--- src/rtl/mem_arbiter_2p_pkg.sv ---
// Shared types and helpers for the two-port memory arbiter.
package mem_arbiter_2p_pkg;

    typedef enum logic [1:0] {
        IDLE   = 2'd0,
        ACCESS = 2'd1,
        CLEAR  = 2'd2,
        DONE   = 2'd3
    } state_t;

    localparam logic RW_READ  = 1'b1;
    localparam logic RW_WRITE = 1'b0;

    // Winner of an arbitration round: 0 = port 0, 1 = port 1.
    function automatic logic pick_port(input logic rr_en, input logic req0,
                                       input logic req1, input logic last_gnt);
        if (req0 && req1 && rr_en)
            return ~last_gnt;
        return ~req0;
    endfunction

endpackage

--- src/rtl/mem_arbiter_2p.sv ---
// Two-port req/ack arbiter and sequencer for a 256x8 sync-write / comb-read
// memory macro, with a whole-memory clear sequence.
module mem_arbiter_2p
    import mem_arbiter_2p_pkg::*;
#(
    parameter int unsigned ADDR_W = 8,
    parameter int unsigned DATA_W = 8,
    parameter bit          RR_EN  = 1'b1
) (
    input  logic              clk,
    input  logic              rst,
    inout  wire               dvdd,
    inout  wire               dgnd,
    input  logic              clr_req,
    output logic              clr_ack,
    input  logic              req0,
    input  logic              req1,
    input  logic              we0,
    input  logic              we1,
    input  logic [ADDR_W-1:0] addr0,
    input  logic [ADDR_W-1:0] addr1,
    input  logic [DATA_W-1:0] wdata0,
    input  logic [DATA_W-1:0] wdata1,
    output logic              ack0,
    output logic              ack1,
    output logic [DATA_W-1:0] rdata0,
    output logic [DATA_W-1:0] rdata1,
    output logic              busy,
    output logic              mem_en,
    output logic              mem_rw,
    output logic [ADDR_W-1:0] mem_addr,
    output logic [DATA_W-1:0] mem_din,
    input  logic [DATA_W-1:0] mem_dout,
    output logic              mem_rstz
);

    // Supplies only pass through to the macro; nothing here consumes them.
    wire unused_supply = &{1'b0, dvdd, dgnd};

    state_t              state, state_nxt;
    logic                gnt_id, gnt_nxt;
    logic                last_gnt, last_gnt_nxt;
    logic                mem_en_nxt, mem_rw_nxt, mem_rstz_nxt;
    logic [ADDR_W-1:0]   mem_addr_nxt;
    logic [DATA_W-1:0]   mem_din_nxt;
    logic                ack0_nxt, ack1_nxt, clr_ack_nxt;
    logic [DATA_W-1:0]   rdata0_nxt, rdata1_nxt;

    // State and output registers
    always_ff @(posedge clk or posedge rst) begin
        if (rst) begin
            state    <= IDLE;
            busy     <= 1'b0;
            gnt_id   <= 1'b0;
            last_gnt <= 1'b1;
            mem_en   <= 1'b0;
            mem_rw   <= RW_READ;
            mem_rstz <= 1'b0;
            mem_addr <= '0;
            mem_din  <= '0;
            ack0     <= 1'b0;
            ack1     <= 1'b0;
            clr_ack  <= 1'b0;
            rdata0   <= '0;
            rdata1   <= '0;
        end else begin
            state    <= state_nxt;
            busy     <= (state_nxt != IDLE);
            gnt_id   <= gnt_nxt;
            last_gnt <= last_gnt_nxt;
            mem_en   <= mem_en_nxt;
            mem_rw   <= mem_rw_nxt;
            mem_rstz <= mem_rstz_nxt;
            mem_addr <= mem_addr_nxt;
            mem_din  <= mem_din_nxt;
            ack0     <= ack0_nxt;
            ack1     <= ack1_nxt;
            clr_ack  <= clr_ack_nxt;
            rdata0   <= rdata0_nxt;
            rdata1   <= rdata1_nxt;
        end
    end

    // Next-state and next-output logic
    always_comb begin
        state_nxt    = state;
        gnt_nxt      = gnt_id;
        last_gnt_nxt = last_gnt;
        mem_en_nxt   = mem_en;
        mem_rw_nxt   = mem_rw;
        mem_rstz_nxt = mem_rstz;
        mem_addr_nxt = mem_addr;
        mem_din_nxt  = mem_din;
        ack0_nxt     = ack0;
        ack1_nxt     = ack1;
        clr_ack_nxt  = clr_ack;
        rdata0_nxt   = rdata0;
        rdata1_nxt   = rdata1;

        case (state)
            IDLE: begin
                mem_en_nxt   = 1'b0;
                mem_rstz_nxt = 1'b1;
                if (clr_req) begin
                    mem_rstz_nxt = 1'b0;
                    state_nxt    = CLEAR;
                end else if (req0 || req1) begin
                    gnt_nxt    = pick_port(RR_EN, req0, req1, last_gnt);
                    mem_en_nxt = 1'b1;
                    if (gnt_nxt) begin
                        mem_rw_nxt   = we1 ? RW_WRITE : RW_READ;
                        mem_addr_nxt = addr1;
                        mem_din_nxt  = wdata1;
                    end else begin
                        mem_rw_nxt   = we0 ? RW_WRITE : RW_READ;
                        mem_addr_nxt = addr0;
                        mem_din_nxt  = wdata0;
                    end
                    state_nxt = ACCESS;
                end
            end
            ACCESS: begin
                // Macro read data is combinational; capture it at the closing edge.
                if (mem_rw == RW_READ) begin
                    if (gnt_id) rdata1_nxt = mem_dout;
                    else        rdata0_nxt = mem_dout;
                end
                mem_en_nxt   = 1'b0;
                mem_rw_nxt   = RW_READ;
                ack0_nxt     = ~gnt_id;
                ack1_nxt     = gnt_id;
                last_gnt_nxt = gnt_id;
                state_nxt    = DONE;
            end
            CLEAR: begin
                mem_rstz_nxt = 1'b1;
                clr_ack_nxt  = 1'b1;
                state_nxt    = DONE;
            end
            DONE: begin
                ack0_nxt    = 1'b0;
                ack1_nxt    = 1'b0;
                clr_ack_nxt = 1'b0;
                state_nxt   = IDLE;
            end
            default: state_nxt = IDLE;
        endcase
    end

endmodule

--- config.mk ---
export PLATFORM = ihp-sg13g2
export DESIGN_NAME = mem_arbiter_2p
export DESIGN_NICKNAME = d
export VERILOG_FILES = /design/src/rtl/mem_arbiter_2p_pkg.sv /design/src/rtl/mem_arbiter_2p.sv
export SDC_FILE = /design/constraint.sdc
export NUM_CORES = 1
export LEC_CHECK = 0
export BUFFER_PORTS_ARGS = -buffer_cell sg13g2_buf_2
export CELL_PAD_IN_SITES_DETAIL_PLACEMENT = 0
export CELL_PAD_IN_SITES_GLOBAL_PLACEMENT = 1
export CORE_MARGIN = 30
export CORE_UTILIZATION = 35
export DETAILED_ROUTE_END_ITERATION = 8
export GPL_TIMING_DRIVEN = 0
export PLACE_DENSITY = 0.75
export SETUP_SLACK_MARGIN = 0.2
export SKIP_LAST_GASP = 1
export SLEW_MARGIN = 30
export SYNTH_ARGS = -nofsm -noshare
export SYNTH_HDL_FRONTEND = slang
export SYNTH_SLANG_ARGS = --single-unit
--- constraint.sdc ---
create_clock -name clk -period 1.6 [get_ports clk]
set_input_delay 0.16 -clock clk [delete_from_list [all_inputs] [get_ports clk]]
set_output_delay 0.16 -clock clk [all_outputs]
set_load 0.02 [all_outputs]
Yosys cells after proc, flatten, opt, wreduce, memory -nomap -nowiden
Cells that the tools add are included.

storage, ports and cells
  flip-flop bits (word level) = 43
  bits of input ports = 47
  output and inout bits = 41

operators by class
  equality and inequality tests = 5
  muxes and demuxes = 28
  bitwise logic cells = 4
  reduce and logical (&&, ||, !) cells = 13

operator list
  operator                                              count
  2-to-1 mux 1 bit                                      17
  2-to-1 mux 8 bit                                      2
  case mux 1 bit (2 select lines)                       6
  AND reduction 3 bit                                   4
  nonzero test 2 bit                                    5
  case mux 2 bit (3 select lines)                       1
  equality test 2 bit (second input constant)           2
  2-to-1 mux 2 bit                                      2
  != test 2 bit (second input constant)                 2
  inverter 1 bit                                        4
  equality test 2 x 1 -> 1 bit (second input constant)  1
  logical NOT 2 bit                                     1
  OR reduction 2 bit                                    1
  logical AND 1 bit                                     1
  logical OR 1 bit                                      1

Depth between registers and ports, before layout
Gate-level depths: netlist of run 1.

  depth in word-level cells = 13
  depth in mapped cells = 6

Least setup slack after synthesis of run 1
OpenSTA, ideal clock, no wires.

  kind = reg2reg
  from = register state[1]
  to = register rdata0[0]
  setup time = 0.122 ns
  data arrival time = 0.813 ns
  slack = 0.665 ns
  cell stages (with the launch flop) = 5
  buffers on the path = 0
  clock period less this slack = 0.935 ns
  cell sequence = dfrbpq_1 > inv_8 > nand2_2 > nor3_2 > mux2_1

on the way
  cells in the longest elaborated chain, start to end = 2

RTL lines
  what                                  line                   text
  from (decl)                           mem_arbiter_2p.sv:40   state_t state, state_nxt;
  from (signal assigned)                mem_arbiter_2p.sv:67   state <= state_nxt;
  equality test 2 x 1 -> 1 bit          mem_arbiter_2p.sv:100  case (state)
  AND reduction 3 bit (no source line)  -
  to (signal assigned)                  mem_arbiter_2p.sv:79   rdata0 <= rdata0_nxt;
  to (decl)                             mem_arbiter_2p.sv:26   output logic [DATA_W-1:0] rdata0,

No other way between the ends.
A chain may end at the register's enable or synchronous reset.

Worst setup path in the final report of run 1
  from = register last_gnt
  to = register mem_addr[3]

on the way
  cells in the longest elaborated chain, start to end = 7

RTL lines
  what                    line                      text
  from (decl)             mem_arbiter_2p.sv:42      logic last_gnt, last_gnt_nxt;
  from (signal assigned)  mem_arbiter_2p.sv:70      last_gnt <= last_gnt_nxt;
  inverter 1 bit          mem_arbiter_2p_pkg.sv:18  return ~last_gnt;
  2-to-1 mux 1 bit        mem_arbiter_2p_pkg.sv:17  if (req0 && req1 && rr_en)
  2-to-1 mux 1 bit        mem_arbiter_2p_pkg.sv:19  return ~req0;
  2-to-1 mux 1 bit        mem_arbiter_2p.sv:107     end else if (req0 || req1) begin
  2-to-1 mux 1 bit        mem_arbiter_2p.sv:104     if (clr_req) begin
  2-to-1 mux 1 bit        mem_arbiter_2p.sv:100
  2-to-1 mux 8 bit        mem_arbiter_2p.sv:110     if (gnt_nxt) begin
  to (signal assigned)    mem_arbiter_2p.sv:74      mem_addr <= mem_addr_nxt;
  to (decl)               mem_arbiter_2p.sv:31      output logic [ADDR_W-1:0] mem_addr,

No other way between the ends. The select of a mux whose other input is x is not followed.

==> key figures, run 1 <==
Status
  – Status: completed

Logic synthesis
  – Synth top area share: between 60% and 70%
  – Sequential area share after synthesis: between 60% and 70%
  – Primary FF master, synth: dfrbpq_1
  – Cell taking the most area after synthesis: dfrbpq_1
  – Warning count from the yosys run: 1
  – Top post-synthesis cells by area: dfrbpq_1, mux2_1, o21ai_1
  – Syn avg cell area: 25.3 um^2
  – Synth top cells by count: mux2_1, dfrbpq_1, inv_1, o21ai_1, nand2_1
  – Syn_nets: 183
  – Most common cell in the netlist: mux2_1
  – Syn Inst Count: 134
  – Flops & latches, synth: 43
  – Mapped Area: approximately 0.0034 mm^2
  – Unique masters post-synth: 21

Placed design
  – GPL Wtd Cong: 0.560
  – Detailed placement HPWL: 6660 um
  – DP Area: 0.00425 mm^2
  – Buffers added on ports: 85

Clocking
  – Clk Tree Root Cell: buf_4
  – CTS tree: built
  – Worst skew pair latency: 0.23 ns
  – Clock Pin Slew Worst Setup and Hold Paths: 0.05 ns
  – Post-CTS Hold Buffers: 0
  – TritonCTS Buffers: 9
  – CTS sink count: 43
  – Maximum clock path buffer count: 2
  – CTS H-tree depth: 3

Setup path
  – Critical Path AT: 1.40 ns
  – Crit end category: flip-flop
  – R2R depth: 7
  – Critical Path Source: last_gnt
  – Worst setup path class: flip-flop to flip-flop
  – RR Startpoint: last_gnt
  – Crit start category: flip-flop
  – Maximum fanout along the worst path: 8
  – CP Data Required Time: 1.72 ns
  – Setup slack, reg-to-reg: 0.32 ns
  – R2R Path End: mem_addr[3]

Power
  – Flop pwr share: 57.0%
  – Leakage: 0.329 uW
  – Pwr dens: 948 mW/mm^2
  – VDD IR-drop max: between 9 and 10 mV
  – Pint: slightly above 3000 uW
  – Net Sw Frac: 26.3%
  – Sw Pwr: 1100 uW
  – Combinational fraction of design power: 32.1%
  – Clock power frac: approximately 11%

Cells and area
  – Share of layout cells above drive strength 1: a little over two fifths
  – Synth-to-layout area growth: 30.0%
  – Final Net Count: about 290
  – Final instance area: between 0.004 and 0.005 mm^2
  – N_diodes: 0

Route
  – Drt first pass iters: 4
  – Post-DR vias/cell: 5.31
  – DRC: 0
  – WL/cell: between 30 and 40 um
  – Routed Antenna Nets: 0
  – Routed vias: 1,302
  – Total Wirelength: about 7900 um
  – Initial detailed-routing violation count: 45

Floorplanning
  – Core ar.: 0.00925 mm^2
  – Die ar.: 0.0251 mm^2
  – Die extent in y: 158 um
  – Horiz. Die Dim: 158 um
  – Row count: 25
  – IO Pins: 88
  – Tap cells: 0
  – Initial Util: 36.7%

STA
  – Slew Viols, Final: 0
  – Setup-failing EPs final: 0
  – Endpoints left unconstrained: 2
  – RSZ-0062 raised after global routing: false
  – Period utilization: 80.0%
  – Post-layout minimum cycle time: 1.28 ns
  – Setup TNS: 0 ns
  – Worst slew pin tran: 0.376 ns
  – Final Hold Viols: 0
  – Clock skew: 0.00468 ns
  – Max-fanout violation count: 0
  – Worst hold margin: 0.0954 ns
  – Normalized max-slew margin: 85.0%
  – Fmax achieved: 0.782 GHz

Global route
  – Number of global-route vias before repair: 1,519
  – First-pass GRT wire length: roughly 11,000 um
  – Largest net degree at the start of global routing: 9
  – Initial antenna violation count: 0
  – Total grt overflow: 0
  – All-layer global routing usage: about 4.3%

Hold path
  – Worst hold-check path type: primary input to flip-flop
  – Hold EP: mem_rstz
  – Hold_sp: clr_req
  – Worst hold stages: 2

Run
  – Max-Cap Viols: 0
logic make-up after synthesis:
| logic type | Yosys count | synth area share [%] |
|---|---|---|
| compound gates | 12 | 3.42 |
| flops | 43 | 62.1 |
| buf+inv | 15 | 3.85 |
| simple gates | 14 | 3.90 |
| mux | 50 | 26.8 |
worst max-delay path: stages, from the launching register on:
cell      delay [ns]
dfrbpq_1        0.19
a21oi_1         0.09
buf_4           0.11
buf_2           0.15
buf_8           0.11
buf_1           0.20
mux2_1          0.21
mux2_1          0.11
placed cells by master (no fill, tap or decap):
master,Yosys,final
mux2_2,1,1
o21ai_1,8,8
and2_1,1,1
buf_8,1,1
mux2_1,49,49
a22oi_1,2,2
inv_8,1,1
nand2_2,1,1
a21oi_1,1,1
nor2_1,2,2
dfrbpq_1,43,43
nor2b_1,1,1
nand2b_1,1,1
nor3_2,2,2
buf_1,1,12
inv_1,9,14
buf_4,1,10
a21o_1,1,1
nand2_1,5,5
buf_2,2,88
nand4_1,1,1
worst max-delay path by stage:
| stage | endpoint | slack, ns |
|---|---|---|
| final | mem_addr[3] | 0.32 |
| after global routing | mem_addr[5] | 0.22 |
| after CTS | mem_addr[3] | 0.30 |
| after detailed placement | mem_addr[5] | 0.13 |
| after global placement | mem_addr[1] | 0.15 |
| after floorplan | ack0 | 0.48 |
through the flow:
stage	total power, uW	setup slack (ns)	instances	utilization, %
final	4180	0.321	245	47.7
after global routing	4400	0.221	245	47.7
after global placement	3760	0.146	219	45.0
after detailed placement	3790	0.128	231	46.0
after floorplan	3200	0.482	134	-
after CTS	4250	0.297	245	47.7
cell type report:
type | instances | area [um^2]
timing repair buffer | 97 | 860
sequential | 43 | 2110
buffer | 5 | 63.5
clock buffer | 9 | 131
fill | 547 | 4840
inverter | 10 | 67.1
clock inverter | 5 | 27.2
multi-input combinational | 76 | 1160
repair_timing:
item                       CTS  global route
gates resized for setup      1             0
hold endpoints to repair     0             0
setup endpoints to repair    7             0
setup buffers                0             0
flip-flops by register name, indices dropped and copies added (netlist names):
| name | count |
|---|---|
| rdata0 | 8 |
| busy | 1 |
| last_gnt | 1 |
| rdata1 | 8 |
| mem_rstz | 1 |
| ack0 | 1 |
| ack1 | 1 |
| mem_addr | 8 |
| clr_ack | 1 |
| state | 2 |
| gnt_id | 1 |
| mem_din | 8 |
| mem_en | 1 |
| mem_rw | 1 |
power by group through the flow:
stage	clock [uW]	sequential, uW	combinational [uW]
after CTS	472	2400	1380
after floorplan	0	2640	564
final	458	2380	1340
after detailed placement	0	2400	1390
after global routing	507	2440	1450
after global placement	0	2400	1360
routing by layer:
layer / global-route usage (%) / part of all wire, % / vias up / routed length (um)
Metal1: - / - / 720 / -
Metal2: 8.87 / 45 / 571 / 3540
Metal5: 0 / 0 / - / 0
Metal3: 8.37 / 55 / 11 / 4330
Metal4: 0 / 0.56 / 0 / 44
Power figures use the tool's default switching activity.
==> run 2, diff against run 1 <==
--- a/config.mk
+++ b/config.mk
@@ -12,7 +12,7 @@
 export CORE_UTILIZATION = 35
 export DETAILED_ROUTE_END_ITERATION = 8
 export GPL_TIMING_DRIVEN = 0
-export PLACE_DENSITY = 0.75
+export PLACE_DENSITY = 0.78
 export SETUP_SLACK_MARGIN = 0.2
 export SKIP_LAST_GASP = 1
 export SLEW_MARGIN = 30
==> constraint.sdc (replaced) <==
create_clock -name clk -period 1.1 [get_ports clk]
set_input_delay 0.11 -clock clk [delete_from_list [all_inputs] [get_ports clk]]
set_output_delay 0.11 -clock clk [all_outputs]
set_load 0.02 [all_outputs]
==> key figures, run 2 (same netlist as run 1, synthesis figures left out) <==
Floorplanning
  – Horiz. Die Dim: 158 um (unchanged)
  – Tap cells: 0 (unchanged)
  – Row count: 25 (unchanged)
  – Die extent in y: 158 um (unchanged)
  – Die ar.: 0.0251 mm^2 (unchanged)
  – IO Pins: 88 (unchanged)
  – Core ar.: 0.00925 mm^2 (unchanged)
  – Initial Util: 36.7% (unchanged)

Cells and area
  – Final Net Count: 303 (+4.1%)
  – Storage cell area: 0.00211 mm^2 (+0.26%)
  – Layout Cells excl Fill: 258 (+5.3%)
  – Most common cell after layout, fill and taps aside: buf_2
  – Commonest non-fill, non-tap cells in the layout: buf_2, mux2_1, dfrbpq_1, buf_1, inv_1
  – Post-Route Utilization: 51.0% (+3.3 points)
  – N_diodes: 0 (unchanged)
  – Synth-to-layout area growth: 39.1%
  – Share of layout cells above drive strength 1: 45.3% (+2.9 points)
  – Area of the multi-input gates: 0.00116 mm^2 (+0.47%)
  – Final-layout fill cell count: 513 (-6.2%)

Status
  – Status: completed

Clocking
  – Clk Tree Root Cell: buf_4
  – Post-CTS Hold Buffers: 0 (unchanged)
  – Clock Pin Slew Worst Setup and Hold Paths: 0.05 ns (about the same)
  – CTS sink count: 43 (unchanged)
  – Worst skew pair latency: 0.22 ns (about the same)
  – TritonCTS Buffers: 9 (unchanged)
  – Maximum clock path buffer count: 2 (unchanged)
  – CTS H-tree depth: 3 (unchanged)
  – CTS tree: built

Route
  – Post-DR vias/cell: 5.45 (+2.5%)
  – Routed Antenna Nets: 0 (unchanged)
  – Routed vias: 1,406 (+8.0%)
  – DRC: 0 (unchanged)
  – Total Wirelength: 8200 um (+3.7%)
  – WL/cell: 31.8 um (-1.5%)
  – Initial detailed-routing violation count: 54 (+20%)
  – Drt first pass iters: 4 (unchanged)

Setup path
  – Max stage delay on crit path: 0.19 ns (-0.02 ns)
  – Maximum fanout along the worst path: 8 (unchanged)
  – R2R Path End: mem_addr[2]
  – Crit path max-delay cell type: dfrbpq_2
  – Crit end category: flip-flop
  – CP Data Required Time: 1.21 ns (-0.51 ns)
  – Critical Path AT: 1.05 ns (-0.35 ns)
  – Worst setup path class: flip-flop to flip-flop
  – RR Startpoint: last_gnt
  – R2R depth: 7 (unchanged)
  – Crit path top cell by count: buf_16
  – Critical path, cell by cell: a21oi_2 > buf_8 > buf_16 > buf_16 > buf_16 > mux2_1 > mux2_1
  – Setup slack, reg-to-reg: 0.16 ns (-0.16 ns)
  – Crit start category: flip-flop

STA
  – Post-route setup slack: 0.163 ns (-0.157 ns)
  – Worst slew pin tran: 0.231 ns (-0.145 ns)
  – Clock skew: 0.00510 ns (+0.000416 ns)
  – Slew Viols, Final: 0 (unchanged)
  – Period utilization: 85.2% (+5.2 points)
  – Fmax achieved: 1.07 GHz (+37%)
  – Final Hold Viols: 0 (unchanged)
  – Post-layout minimum cycle time: 0.937 ns (-0.343 ns)
  – RSZ-0062 raised after global routing: true
  – Setup-failing EPs final: 0 (unchanged)
  – Normalized max-slew margin: 90.8% (+5.8 points)
  – Max-fanout violation count: 0 (unchanged)
  – Endpoints left unconstrained: 2 (unchanged)

Global route
  – Total grt overflow: 0 (unchanged)
  – Largest net degree at the start of global routing: 9 (unchanged)
  – All-layer global routing usage: 4.30% (-0.012 points)
  – First-pass GRT wire length: 11,600 um (+1.8%)
  – Number of global-route vias before repair: 1,629 (+7.2%)
  – Initial antenna violation count: 0 (unchanged)

Hold path
  – Worst hold-check path type: primary input to flip-flop
  – Worst hold stages: 2 (unchanged)
  – Hold EP: mem_rstz
  – Hold_sp: clr_req

Power
  – Leakage: 0.321 uW (-2.6%)
  – Pwr dens: 1350 mW/mm^2 (+43%)
  – VDD IR-drop max: 6.60 mV (-31%)

Placed design
  – Cells after DPL: 230 (-0.43%)
  – GPL Wtd Cong: 0.577 (+2.9%)
  – Buffers added on ports: 85 (unchanged)
  – Dpl ws: -0.315 ns (-0.443 ns)
  – Detailed placement HPWL: 6630 um (-0.50%)

Run
  – Max-Cap Viols: 0 (unchanged)
[run 2: critical path, delay by kind of cell (launching register included)]
family | cells | cell delay (ns)
buffers and inverters | 4 | 0.29
multiplexers | 2 | 0.26
AO/OA/AOI/OAI | 1 | 0.07
flip-flops | 1 | 0.19
[run 2: stage by stage]
stage,power [uW],instance area (um^2),setup TNS (ns),hold WS [ns]
3_3_place_gp,5480,4170,0,0.274
3_5_place_dp,5530,4250,-2.30,0.282
5_1_grt,6690,4720,0,0.0386
4_1_cts,6360,4620,0,0.0370
2_1_floorplan,4660,3400,0,0.179
6_report,6390,4720,0,0.0559
[run 2: final cells by class]
type                       count  area share, %
buffer                         5           2.15
clock buffer                  10           2.92
clock inverter                 5          0.576
inverter                      10           1.46
multi-input combinational     76           24.6
sequential                    43           44.7
timing repair buffer         109           23.5
[run 2: power breakdown]
group          internal [uW]  switching (uW)
Combinational           1200            1050
Clock                    324             346
Sequential              3190             283
[run 2: routing by layer]
metal | track usage [%] | part of all wire [%] | wire (um) | vias to the layer above
Metal4 | 0 | 0.51 | 42 | 0
Metal1 | - | - | - | 745
Metal3 | 8.79 | 56 | 4610 | 12
Metal2 | 8.27 | 43 | 3550 | 649
Metal5 | 0 | 0 | 0 | -
[run 2: how the worst max path moves through the flow]
stage	start	end	depth (start not counted)
2_1_floorplan	state[1]	rdata0[0]	4
3_3_place_gp	state[1]	rdata0[5]	4
3_5_place_dp	req0	mem_addr[6]	9
4_1_cts	last_gnt	mem_addr[2]	7
5_1_grt	last_gnt	mem_addr[2]	7
6_report	last_gnt	mem_addr[2]	7
[run 2: what timing repair did]
item	CTS	global route
setup buffers	6	7
resized for setup	17	4
endpoints found under the setup margin	31	19
pin swaps	3	2
